[config.mk]
export PLATFORM = ihp-sg13g2
export DESIGN_NAME = tdm_demux4
export DESIGN_NICKNAME = d
export VERILOG_FILES = /design/src/rtl/tdm_pkg.sv /design/src/rtl/tdm_slot_counter.sv /design/src/rtl/tdm_demux4.sv
export SDC_FILE = /design/constraint.sdc
export NUM_CORES = 1
export LEC_CHECK = 0
export BUFFER_PORTS_ARGS = -buffer_cell sg13g2_buf_2
export CAP_MARGIN = 20
export CORE_MARGIN = 17
export CORE_UTILIZATION = 44
export DETAILED_ROUTE_END_ITERATION = 12
export PLACE_DENSITY = 0.7
export SYNTH_ARGS = -nofsm -noshare
export SYNTH_HDL_FRONTEND = slang
export SYNTH_HIERARCHICAL = 1
export SYNTH_SLANG_ARGS = --single-unit
[constraint.sdc]
create_clock -name clk -period 2.4 [get_ports clk]
set_input_delay 0.24 -clock clk [delete_from_list [all_inputs] [get_ports clk]]
set_output_delay 0.24 -clock clk [all_outputs]
set_load 0.02 [all_outputs]
[src/rtl/tdm_pkg.sv]
// ---------------------------------------------------------------------------
// tdm_pkg
// Shared definitions for the four-channel TDM demultiplexer slice.
//
// Contents:
//   tdm_state_t  - receive FSM encoding (IDLE = 0, RECV = 1)
//   N_CH         - number of time-multiplexed channels per frame
//   SLOT_W       - width of the slot counter
//   LAST_SLOT    - index of the final slot in a frame
//   is_last_slot - helper returning 1 when a slot index is the final slot
// ---------------------------------------------------------------------------
package tdm_pkg;

   typedef enum logic {
      IDLE = 1'b0,
      RECV = 1'b1
   } tdm_state_t;

   localparam int N_CH   = 4;
   localparam int SLOT_W = 2;

   localparam logic [SLOT_W-1:0] LAST_SLOT = SLOT_W'(N_CH - 1);

   function automatic logic is_last_slot(input logic [SLOT_W-1:0] slot);
      return (slot == LAST_SLOT);
   endfunction

endpackage

[src/rtl/tdm_slot_counter.sv]
// ---------------------------------------------------------------------------
// tdm_slot_counter
// Slot index for the frame currently being collected. The count saturates at
// the final slot instead of wrapping; the only way back to zero is an
// explicit clear (issued when the receiver returns to IDLE) or reset.
//
// Ports:
//   clk      in   clock, rising edge
//   rst_n    in   asynchronous reset, active low
//   clear    in   force the slot index to 0 (highest priority)
//   load_one in   force the slot index to 1 (ch0 has just been stored)
//   incr     in   advance to the next slot (ignored at the final slot)
//   slot     out  current slot index, SLOT_W bits
// ---------------------------------------------------------------------------
module tdm_slot_counter
   import tdm_pkg::*;
(
   input  logic              clk,
   input  logic              rst_n,
   input  logic              clear,
   input  logic              load_one,
   input  logic              incr,
   output logic [SLOT_W-1:0] slot
);

   // Priority is clear > load > increment. A sof beat always restarts the
   // count at 1 because its data lands in ch0 on the same edge.
   always_ff @(posedge clk or negedge rst_n) begin
      if (!rst_n) begin
         slot <= '0;
      end else if (clear) begin
         slot <= '0;
      end else if (load_one) begin
         slot <= SLOT_W'(1);
      end else if (incr && !is_last_slot(slot)) begin
         slot <= slot + SLOT_W'(1);
      end
   end

endmodule

[src/rtl/tdm_demux4.sv]
// ---------------------------------------------------------------------------
// tdm_demux4
// Collects four consecutive time-multiplexed samples (slot 0 flagged by sof)
// into staging registers and publishes them as one wide word once the frame
// is complete. A new sof arriving mid-frame aborts the partial frame with an
// error pulse and starts collecting again from the new beat.
//
// Parameters:
//   W            data width per channel (default 8)
//
// Ports:
//   clk          in   clock, rising edge
//   rst_n        in   asynchronous reset, active low
//   in_valid     in   in_data carries a beat this cycle
//   in_sof       in   start of frame (slot-0 beat), qualified by in_valid
//   in_data      in   W-bit channel sample
//   in_par       in   even parity over in_data (TDM_DEMUX_PARITY_EN only)
//   out_data     out  {ch3,ch2,ch1,ch0} of the last complete frame
//   frame_valid  out  one-cycle pulse, out_data updated this cycle
//   frame_err    out  one-cycle pulse, current frame discarded
//   busy         out  high while a frame is partially received
//
// Configuration macro:
//   TDM_DEMUX_PARITY_EN  adds in_par and discards a frame on any beat whose
//                        parity does not match.
// ---------------------------------------------------------------------------
module tdm_demux4
   import tdm_pkg::*;
#(
   parameter int W = 8
)(
   input  logic              clk,
   input  logic              rst_n,
   input  logic              in_valid,
   input  logic              in_sof,
   input  logic [W-1:0]      in_data,
`ifdef TDM_DEMUX_PARITY_EN
   input  logic              in_par,
`endif
   output logic [N_CH*W-1:0] out_data,
   output logic              frame_valid,
   output logic              frame_err,
   output logic              busy
);

   tdm_state_t        state;
   tdm_state_t        state_next;

   logic              frame_full;
   logic              frame_full_next;

   logic [W-1:0]      stage [N_CH];
   logic              stage_we;
   logic [SLOT_W-1:0] stage_sel;

   logic              capture;
   logic              err_next;

   logic              slot_clear;
   logic              slot_load;
   logic              slot_incr;
   logic [SLOT_W-1:0] slot;

   logic              beat_ok;

   // A beat is usable only when its parity matches; without the parity
   // option every beat is usable.
`ifdef TDM_DEMUX_PARITY_EN
   assign beat_ok = ~(^in_data ^ in_par);
`else
   assign beat_ok = 1'b1;
`endif

   tdm_slot_counter u_slot_counter (
      .clk      (clk),
      .rst_n    (rst_n),
      .clear    (slot_clear),
      .load_one (slot_load),
      .incr     (slot_incr),
      .slot     (slot)
   );

   // State register together with the "all four slots stored" flag. The flag
   // keeps the FSM at two states: RECV with frame_full set is the single
   // cycle in which the completed frame is published.
   always_ff @(posedge clk or negedge rst_n) begin
      if (!rst_n) begin
         state      <= IDLE;
         frame_full <= 1'b0;
      end else begin
         state      <= state_next;
         frame_full <= frame_full_next;
      end
   end

   // Next-state and datapath control. The publish cycle takes priority over
   // any beat arriving with it: a clean sof beat there starts the next frame
   // straight away, anything else is dropped without an error so that
   // frame_valid and frame_err can never coincide.
   always_comb begin
      state_next      = state;
      frame_full_next = frame_full;
      stage_we        = 1'b0;
      stage_sel       = '0;
      capture         = 1'b0;
      err_next        = 1'b0;
      slot_clear      = 1'b0;
      slot_load       = 1'b0;
      slot_incr       = 1'b0;

      unique case (state)
         IDLE: begin
            if (in_valid && in_sof) begin
               if (beat_ok) begin
                  stage_we   = 1'b1;
                  slot_load  = 1'b1;
                  state_next = RECV;
               end else begin
                  err_next   = 1'b1;
               end
            end
         end

         RECV: begin
            if (frame_full) begin
               capture         = 1'b1;
               frame_full_next = 1'b0;
               if (in_valid && in_sof && beat_ok) begin
                  stage_we   = 1'b1;
                  slot_load  = 1'b1;
               end else begin
                  state_next = IDLE;
                  slot_clear = 1'b1;
               end
            end else if (in_valid) begin
               if (!beat_ok) begin
                  err_next   = 1'b1;
                  state_next = IDLE;
                  slot_clear = 1'b1;
               end else if (in_sof) begin
                  err_next   = 1'b1;
                  stage_we   = 1'b1;
                  slot_load  = 1'b1;
               end else begin
                  stage_we  = 1'b1;
                  stage_sel = slot;
                  if (is_last_slot(slot)) begin
                     frame_full_next = 1'b1;
                  end else begin
                     slot_incr = 1'b1;
                  end
               end
            end
         end

         default: begin
            state_next = IDLE;
            slot_clear = 1'b1;
         end
      endcase
   end

   // Staging registers; a sof beat always targets ch0 because stage_sel
   // defaults to zero on every path except a mid-frame store.
   always_ff @(posedge clk or negedge rst_n) begin
      if (!rst_n) begin
         for (int i = 0; i < N_CH; i++) begin
            stage[i] <= '0;
         end
      end else if (stage_we) begin
         stage[stage_sel] <= in_data;
      end
   end

   // Published frame and status pulses. out_data moves only together with
   // frame_valid, so it always holds the last complete frame.
   always_ff @(posedge clk or negedge rst_n) begin
      if (!rst_n) begin
         out_data    <= '0;
         frame_valid <= 1'b0;
         frame_err   <= 1'b0;
      end else begin
         if (capture) begin
            out_data <= {stage[3], stage[2], stage[1], stage[0]};
         end
         frame_valid <= capture;
         frame_err   <= err_next;
      end
   end

   assign busy = (state == RECV);

endmodule

[ihp-sg13g2_excerpts/config.mk]
# From ihp-sg13g2/config.mk (excerpt)
# The design's config.mk overrides what is set with ?=.
export DONT_USE_CELLS += \
sg13g2_lgcp_1 \
sg13g2_sighold \
sg13g2_slgcp_1 \
sg13g2_dfrbp_2
export IO_PLACER_V ?= Metal2
export IO_PLACER_H ?= Metal3
export CORE_MARGIN ?= 17.5
export PLACE_DENSITY ?= 0.65
export MIN_ROUTING_LAYER    ?= Metal2
export MAX_ROUTING_LAYER    ?= Metal5
[ihp-sg13g2_excerpts/tech.lef]
# From ihp-sg13g2/lef/sg13g2_tech.lef (excerpt)
LAYER Metal1
  TYPE ROUTING ;
  DIRECTION HORIZONTAL ;
  PITCH 0.42 ;
  WIDTH 0.16 ;
END Metal1
LAYER Metal2
  TYPE ROUTING ;
  DIRECTION VERTICAL ;
  PITCH 0.48 ;
  WIDTH 0.20 ;
END Metal2
LAYER Metal3
  TYPE ROUTING ;
  DIRECTION HORIZONTAL ;
  PITCH 0.42 ;
  WIDTH 0.20 ;
END Metal3
LAYER Metal4
  TYPE ROUTING ;
  DIRECTION VERTICAL ;
  PITCH 0.48 ;
  WIDTH 0.20 ;
END Metal4
LAYER Metal5
  TYPE ROUTING ;
  DIRECTION HORIZONTAL ;
  PITCH 0.42 ;
  WIDTH 0.20 ;
END Metal5
# From ihp-sg13g2/lef/sg13g2_stdcell.lef (excerpt)
SITE CoreSite
  CLASS CORE ;
  SIZE 0.48 BY 3.78 ;
END CoreSite
[ihp-sg13g2_excerpts/setRC.tcl]
# From ihp-sg13g2/setRC.tcl (excerpt)
# kohm/um and pF/um, for estimates until the routed wires are extracted.
set_layer_rc -layer Metal2 -resistance 2.53519E-03 -capacitance 1.69121E-04
set_layer_rc -layer Metal3 -resistance 1.54329E-03 -capacitance 1.82832E-04
set_layer_rc -layer Metal4 -resistance 6.31424E-04 -capacitance 1.66454E-04
set_layer_rc -layer Metal5 -resistance 6.84051E-04 -capacitance 8.57431E-05
set_wire_rc -signal -resistance 2.07259E-03 -capacitance 1.73072E-04
set_wire_rc -clock -resistance 2.48603E-03 -capacitance 1.44812E-04
[ihp-sg13g2_excerpts/cells.lib]
/* An excerpt, not the whole library; the values are those that the flow read. Cells: for some kinds
   of gate, the type with the most total area after synthesis. It also covers part of the worst
   setup path after synthesis. Delay tables are given for some arcs of that path, cut to the rows
   and columns near its slews and loads. Of an arc's conditions, only those that set its delay on
   the path are kept. Everything else is left out. */
/* ihp-sg13g2/lib/sg13g2_stdcell_typ_1p20V_25C.lib */
library (sg13g2_stdcell_typ_1p20V_25C) {
  delay_model : table_lookup;
  capacitive_load_unit (1,pf);
  leakage_power_unit : "1pW";
  time_unit : "1ns";
  voltage_unit : "1V";
  nom_temperature : 25;
  nom_voltage : 1.2;
  operating_conditions (sg13g2_stdcell_typ_1p20V_25C) {
    process : 1;
    temperature : 25;
    voltage : 1.2;
  }
  lu_table_template (TIMING_DELAY_7x7ds1) {
    variable_1 : input_net_transition;
    variable_2 : total_output_net_capacitance;
  }
  cell (sg13g2_buf_16) {
    area : 45.36;
    pin (X) {
      direction : "output";
      function : "A";
      timing () {
        related_pin : "A";
        timing_sense : positive_unate;
        timing_type : combinational;
        cell_fall (TIMING_DELAY_7x7ds1) {
          index_1 ("0.0186, 0.0966, 0.174");
          index_2 ("0.001, 0.3744, 0.624");
          values ( \
            "0.0631229, 0.12956, 0.165312", \
            "0.100157, 0.167888, 0.203552", \
            "0.124746, 0.194519, 0.230303" \
          );
        }
      }
    }
    pin (A) {
      direction : "input";
      capacitance : 0.0170499;
      rise_capacitance : 0.0173358;
      fall_capacitance : 0.016764;
    }
  }
  cell (sg13g2_dfrbpq_1) {
    area : 48.9888;
    cell_leakage_power : 510.516;
    pin (Q) {
      direction : "output";
      function : "IQ";
    }
    pin (CLK) {
      direction : "input";
      capacitance : 0.00276968;
      rise_capacitance : 0.00296935;
      fall_capacitance : 0.00253673;
    }
    pin (D) {
      direction : "input";
      capacitance : 0.00141962;
      rise_capacitance : 0.00140953;
      fall_capacitance : 0.00142972;
    }
    pin (RESET_B) {
      direction : "input";
      capacitance : 0.00508666;
      rise_capacitance : 0.00509659;
      fall_capacitance : 0.00507838;
    }
    ff (IQ,IQN) {
      clear : "RESET_B'";
      clocked_on : "CLK";
      next_state : "D";
    }
  }
  cell (sg13g2_mux2_1) {
    area : 18.144;
    cell_leakage_power : 246.339;
    pin (X) {
      direction : "output";
      function : "(!S*A0)+(S*A1)";
      timing () {
        related_pin : "S";
        timing_sense : negative_unate;
        timing_type : combinational;
        when : "(A0 * !A1)";
        cell_fall (TIMING_DELAY_7x7ds1) {
          index_1 ("0.3294, 0.6408");
          index_2 ("0.001, 0.0234");
          values ( \
            "0.223782, 0.289763", \
            "0.268417, 0.334422" \
          );
        }
      }
    }
    pin (A0) {
      direction : "input";
      capacitance : 0.00278055;
      rise_capacitance : 0.00282301;
      fall_capacitance : 0.00273808;
    }
    pin (A1) {
      direction : "input";
      capacitance : 0.00288461;
      rise_capacitance : 0.0029269;
      fall_capacitance : 0.00284232;
    }
    pin (S) {
      direction : "input";
      capacitance : 0.00505031;
      rise_capacitance : 0.00509659;
      fall_capacitance : 0.00500403;
    }
  }
  cell (sg13g2_nand2b_2) {
    area : 14.5152;
    pin (Y) {
      direction : "output";
      function : "!(!A_N*B)";
      timing () {
        related_pin : "A_N";
        timing_sense : positive_unate;
        timing_type : combinational;
        cell_fall (TIMING_DELAY_7x7ds1) {
          index_1 ("0.0186, 0.0966, 0.174");
          index_2 ("0.001, 0.0468");
          values ( \
            "0.0842136, 0.188233", \
            "0.122387, 0.226631", \
            "0.148539, 0.254066" \
          );
        }
      }
    }
    pin (A_N) {
      direction : "input";
      capacitance : 0.00219968;
      rise_capacitance : 0.00223209;
      fall_capacitance : 0.00216728;
    }
    pin (B) {
      direction : "input";
      capacitance : 0.00561566;
      rise_capacitance : 0.00570838;
      fall_capacitance : 0.00552294;
    }
  }
  cell (sg13g2_nor2b_1) {
    area : 9.072;
    cell_leakage_power : 130.258;
    pin (Y) {
      direction : "output";
      function : "!(A+!B_N)";
    }
    pin (A) {
      direction : "input";
      capacitance : 0.00292348;
      rise_capacitance : 0.00299738;
      fall_capacitance : 0.00284958;
    }
    pin (B_N) {
      direction : "input";
      capacitance : 0.00226593;
      rise_capacitance : 0.00229613;
      fall_capacitance : 0.00223574;
    }
  }
  cell (sg13g2_nor4_2) {
    area : 21.7728;
    pin (Y) {
      direction : "output";
      function : "!(A+B+C+D)";
      timing () {
        related_pin : "D";
        timing_sense : negative_unate;
        timing_type : combinational;
        cell_rise (TIMING_DELAY_7x7ds1) {
          index_1 ("0.0186, 0.0966");
          index_2 ("0.001, 0.0468");
          values ( \
            "0.0622659, 0.339914", \
            "0.0865372, 0.365531" \
          );
        }
      }
    }
    pin (A) {
      direction : "input";
      capacitance : 0.00575888;
      rise_capacitance : 0.00569235;
      fall_capacitance : 0.0058254;
    }
    pin (B) {
      direction : "input";
      capacitance : 0.00571716;
      rise_capacitance : 0.00569981;
      fall_capacitance : 0.0057345;
    }
    pin (C) {
      direction : "input";
      capacitance : 0.00567206;
      rise_capacitance : 0.00570015;
      fall_capacitance : 0.00564397;
    }
    pin (D) {
      direction : "input";
      capacitance : 0.00553397;
      rise_capacitance : 0.00571868;
      fall_capacitance : 0.00534926;
    }
  }
}
Use of the excerpt's cells after synthesis
{"cell": "dfrbpq_1", "count": 70, "total_area_um2": 3429.2}
{"cell": "mux2_1", "count": 56, "total_area_um2": 1016.1}
{"cell": "nor2b_1", "count": 11, "total_area_um2": 99.8}
{"cell": "nor4_2", "count": 3, "total_area_um2": 65.3}
{"cell": "buf_16", "count": 1, "total_area_um2": 45.4}
{"cell": "nand2b_2", "count": 2, "total_area_um2": 29.0}
{"cell": "types not in the excerpt (14)", "count": 60, "total_area_um2": 536.8}
{"cell": "total", "count": 203, "total_area_um2": 5221.5}

Slew, load and delay along the worst setup path after synthesis
OpenSTA, ideal clock, no wires.
{"block": "synth_path_start", "kind": "input port to flip-flop", "input_arrival_ns": 0.2400}
{"cell": "buf_16", "pins": "A -> X", "edge_in_out": "fall -> fall", "input_slew_ns": 0.0000, "load_cap_pF": 0.0274, "cell_delay_ns": 0.0590, "t_out_ns": 0.2990}
{"cell": "nand2b_2", "pins": "A_N -> Y", "edge_in_out": "fall -> fall", "input_slew_ns": 0.0205, "load_cap_pF": 0.0189, "cell_delay_ns": 0.1257, "t_out_ns": 0.4247}
{"cell": "nor4_2", "pins": "D -> Y", "edge_in_out": "fall -> rise", "input_slew_ns": 0.0700, "load_cap_pF": 0.0430, "cell_delay_ns": 0.3340, "t_out_ns": 0.7587}
{"cell": "mux2_1", "pins": "S -> X", "edge_in_out": "rise -> fall", "input_slew_ns": 0.4146, "load_cap_pF": 0.0014, "cell_delay_ns": 0.2373, "t_out_ns": 0.9959}
{"block": "synth_capture", "arrival_ns": 0.9959, "required_ns": 2.2778, "setup_slack_ns": 1.2818}

==> flow_metrics.py <==
metrics = {
    "run_status": {
        "outcome": "finished, violations left",
        "violations": "max-fanout violations",
    },
    "drt": {
        "first_pass_iters": 4,
        "detail_route.iter0.violations": 104,
        "via_count": 1796,
        "routed_via_density": 6.21,
        "route.final.wire_length_um": 8300,
        "drt.antenna.violating_nets": 0,
        "drt-metal2-wl_um": 4120,
        "wl_per_cell_um": 28.7,
        "wl_metal4_um": 202,
        "metal3_length_um": 3980,
        "drc_viols": 0,
    },
    "final_layout": {
        "layout-area-overhead-vs-synth_pct": 17.7,
        "layout.area.seq_um2": 3430,
        "post_route_cells_drive_above_1_share": 0.239,
        "nFillCells": 593,
        "insertedDiodeCount": 0,
        "multiInputGateArea_um2": 1660,
        "number_of_nets_in_the_final_layout": 293,
    },
    "logic_synthesis": {
        "postSynth.topFlopCell": "sg13g2_dfrbpq_1",
        "post_synth_main_area_contributors": "sg13g2_dfrbpq_1 66%, sg13g2_mux2_1 19%, sg13g2_nor2b_1 1.9%",
        "netlist.area_leader.share": 0.657,
        "synth.mux.area_fraction": 0.195,
        "biggest_area_consumer_among_synthesized_cells": "sg13g2_dfrbpq_1",
        "synth.yosys.warnings": 4,
        "synthesis.area_per_instance_um2": 25.7,
        "synth-xor-area-share": 0,
        "post_synthesis_compound_gate_area_fraction": 0.0350,
        "mappedNetlistArea_um2": 5220,
        "synth_seq_cells": 70,
        "yosysSeqAreaShare": 0.657,
        "postSynthCellCount": 203,
        "yosys.cell_types.count": 20,
        "synth_comb_area_leader": "multiplexers",
        "synth.most_common_cell": "sg13g2_dfrbpq_1",
        "synthSimpleGateAreaFrac": 0.0886,
        "synth_fp_nets": 215,
        "synthTopCellsByCount": "70 x sg13g2_dfrbpq_1, 56 x sg13g2_mux2_1, 11 x sg13g2_nor2b_1",
    },
    "clock_tree": {
        "cts_resized": 0,
        "clock_sinks": 70,
        "clock_latency_ns": 0.33,
        "clk_root_buffer_cell": "sg13g2_buf_4",
        "cts_htree_levels": 4,
        "cts_buffer_depth": 2,
        "tritoncts.num_buffers": 17,
        "clkTransAtPathRegs_ns": 0.03,
        "count_of_hold_buffers_inserted_by_post_cts_repair": 0,
        "cts_tree": "built",
        "postCtsSetupRepairBufs": 0,
    },
    "die": {
        "fp.dieArea_um2": 20400,
        "tap_cells": 0,
        "rows": 28,
        "start_util": 0.455,
        "io-pin-count": 47,
        "floorplan.die.width_um": 143,
        "dieHeight_um": 143,
        "core_region_area_um2": 11500,
    },
    "grt": {
        "wire_length_of_the_first_global_routing_pass_um": 13100,
        "grt_start_max_net_pins": 17,
        "all_layer_global_routing_usage": 0.0590,
        "antenna_found_initial": 0,
        "via_count_of_the_first_global_routing_pass": 1975,
        "globalRouteOverflowTotal": 0,
    },
    "setup_path": {
        "timing.critical_path.slowest_stage_cell": "sg13g2_nor4_2",
        "timing.critical_path.cells": "nand2b_2 > nor4_2 > buf_1 > mux2_1",
        "arrival_ns": 1.43,
        "path_class": "reg -> reg",
        "worst_setup_path_startpoint": "frame_full",
        "worst_setup_path_start_kind": "flip-flop",
        "endpoint_kind": "flip-flop",
        "worst_r2r_startpoint": "frame_full",
        "critical_path_peak_fanout": 6,
        "slowest_delay_ns": 0.31,
        "worstPathRequired_ns": 2.61,
        "worst_r2r_path_depth": 4,
    },
    "pwr": {
        "finalPower_mw": 4.23,
        "power-per-cell-area_nw_per_um2": 688,
        "p_leak_nw": 378,
        "worst_ir_drop_vdd_v": 0.00525,
    },
    "sta": {
        "grt_setup_unrepaired": "false",
        "final.hold.worst_slack_ns": 0.114,
        "tns_ns": 0,
        "slew_viol_final": 0,
        "hold_viol": 0,
        "report.final.setup_viol": 0,
        "worst-slew-pin-transition_ns": 0.520,
        "fanout_violations": 1,
        "period_minus_slack_ns": 1.22,
        "period_share": 0.510,
        "timing.max_slew.rel_slack": 0.792,
        "clock_skew_ns": 0.00279,
        "max_clock_freq_mhz": 817,
    },
    "worst_hold_path": {
        "hold_path.class": "in -> async",
    },
    "placed_design": {
        "gp_congestion": 0.468,
        "portBuffers": 46,
        "place_hpwl_um": 6120,
    },
    "run": {
        "timing.max_cap.violations": 0,
    },
}
==> state kept, by name, summed over array words and instances, names as in the netlist <==
name,flops
u_slot_counter/slot,2
frame_full,1
busy,1
out_data,32
frame_valid,1
frame_err,1
stage,32
==> stage by stage <==
stage | cell area, um2 | cells | util | setup slack (ns)
after floorplan | 5220 | 203 | - | 1.28
after global placement | 5700 | 262 | 0.496 | 1.15
after detailed placement | 5700 | 262 | 0.496 | 1.14
after CTS | 6140 | 289 | 0.535 | 1.14
after global routing | 6140 | 289 | 0.535 | 1.05
final | 6140 | 289 | 0.535 | 1.18
==> kinds of logic (layout without fill, tap and decap cells) <==
logic type,count (synthesis),in the layout
compound gates,18,18
buf+inv,14,100
flops,70,70
mux,56,56
simple gates,45,45
==> placed cells by master (no fill, tap or decap) <==
cell,n
sg13g2_dfrbpq_1,70
sg13g2_mux2_1,56
sg13g2_buf_2,47
sg13g2_buf_1,21
sg13g2_buf_8,16
sg13g2_inv_1,15
sg13g2_nor2b_1,11
sg13g2_o21ai_1,8
sg13g2_nand4_1,8
sg13g2_a22oi_1,8
sg13g2_nand3_1,8
sg13g2_nor2_1,4
sg13g2_nand2b_1,3
sg13g2_nor4_2,3
sg13g2_and2_1,2
sg13g2_nand2b_2,2
sg13g2_nor3_1,2
sg13g2_nand2_1,1
sg13g2_or2_1,1
sg13g2_buf_4,1
sg13g2_a221oi_1,1
sg13g2_a21oi_1,1
==> final cells by class <==
cell class	count	area share
multi-input combinational	119	0.271
clock inverter	10	0.00886
inverter	5	0.00443
clock buffer	17	0.0638
sequential	70	0.558
timing repair buffer	68	0.0942
==> path summary, 6_finish.rpt <==
| check | end | slack, ns |
|---|---|---|
| setup / recovery | stage[4] | 1.18 |
| hold / removal | out_data[16] | 0.11 |
| setup reg to reg | stage[4] | 1.18 |
| hold reg to reg | out_data[27] | 0.31 |
| max in group asynchronous | out_data[31] | 1.56 |
| min in group clk | stage[27] | 0.15 |
==> routing by layer <==
metal	track usage	part of all wire
Metal2	0.138	0.50
Metal3	0.102	0.48
Metal4	0	0.024
Metal5	0	0
==> critical path: cells and delay by family, from the launching register on <==
kind / cells / cell delay, ns
buffers and inverters: 1 / 0.23
flip-flops: 1 / 0.20
multiplexers: 1 / 0.20
AND/OR/NAND/NOR: 2 / 0.48
==> power by group <==
group | switching, mW | internal, mW
registers | 0.190 | 2.31
logic | 0.421 | 0.484
clock network | 0.309 | 0.514
No activity file was read; power rests on OpenSTA's default activity.
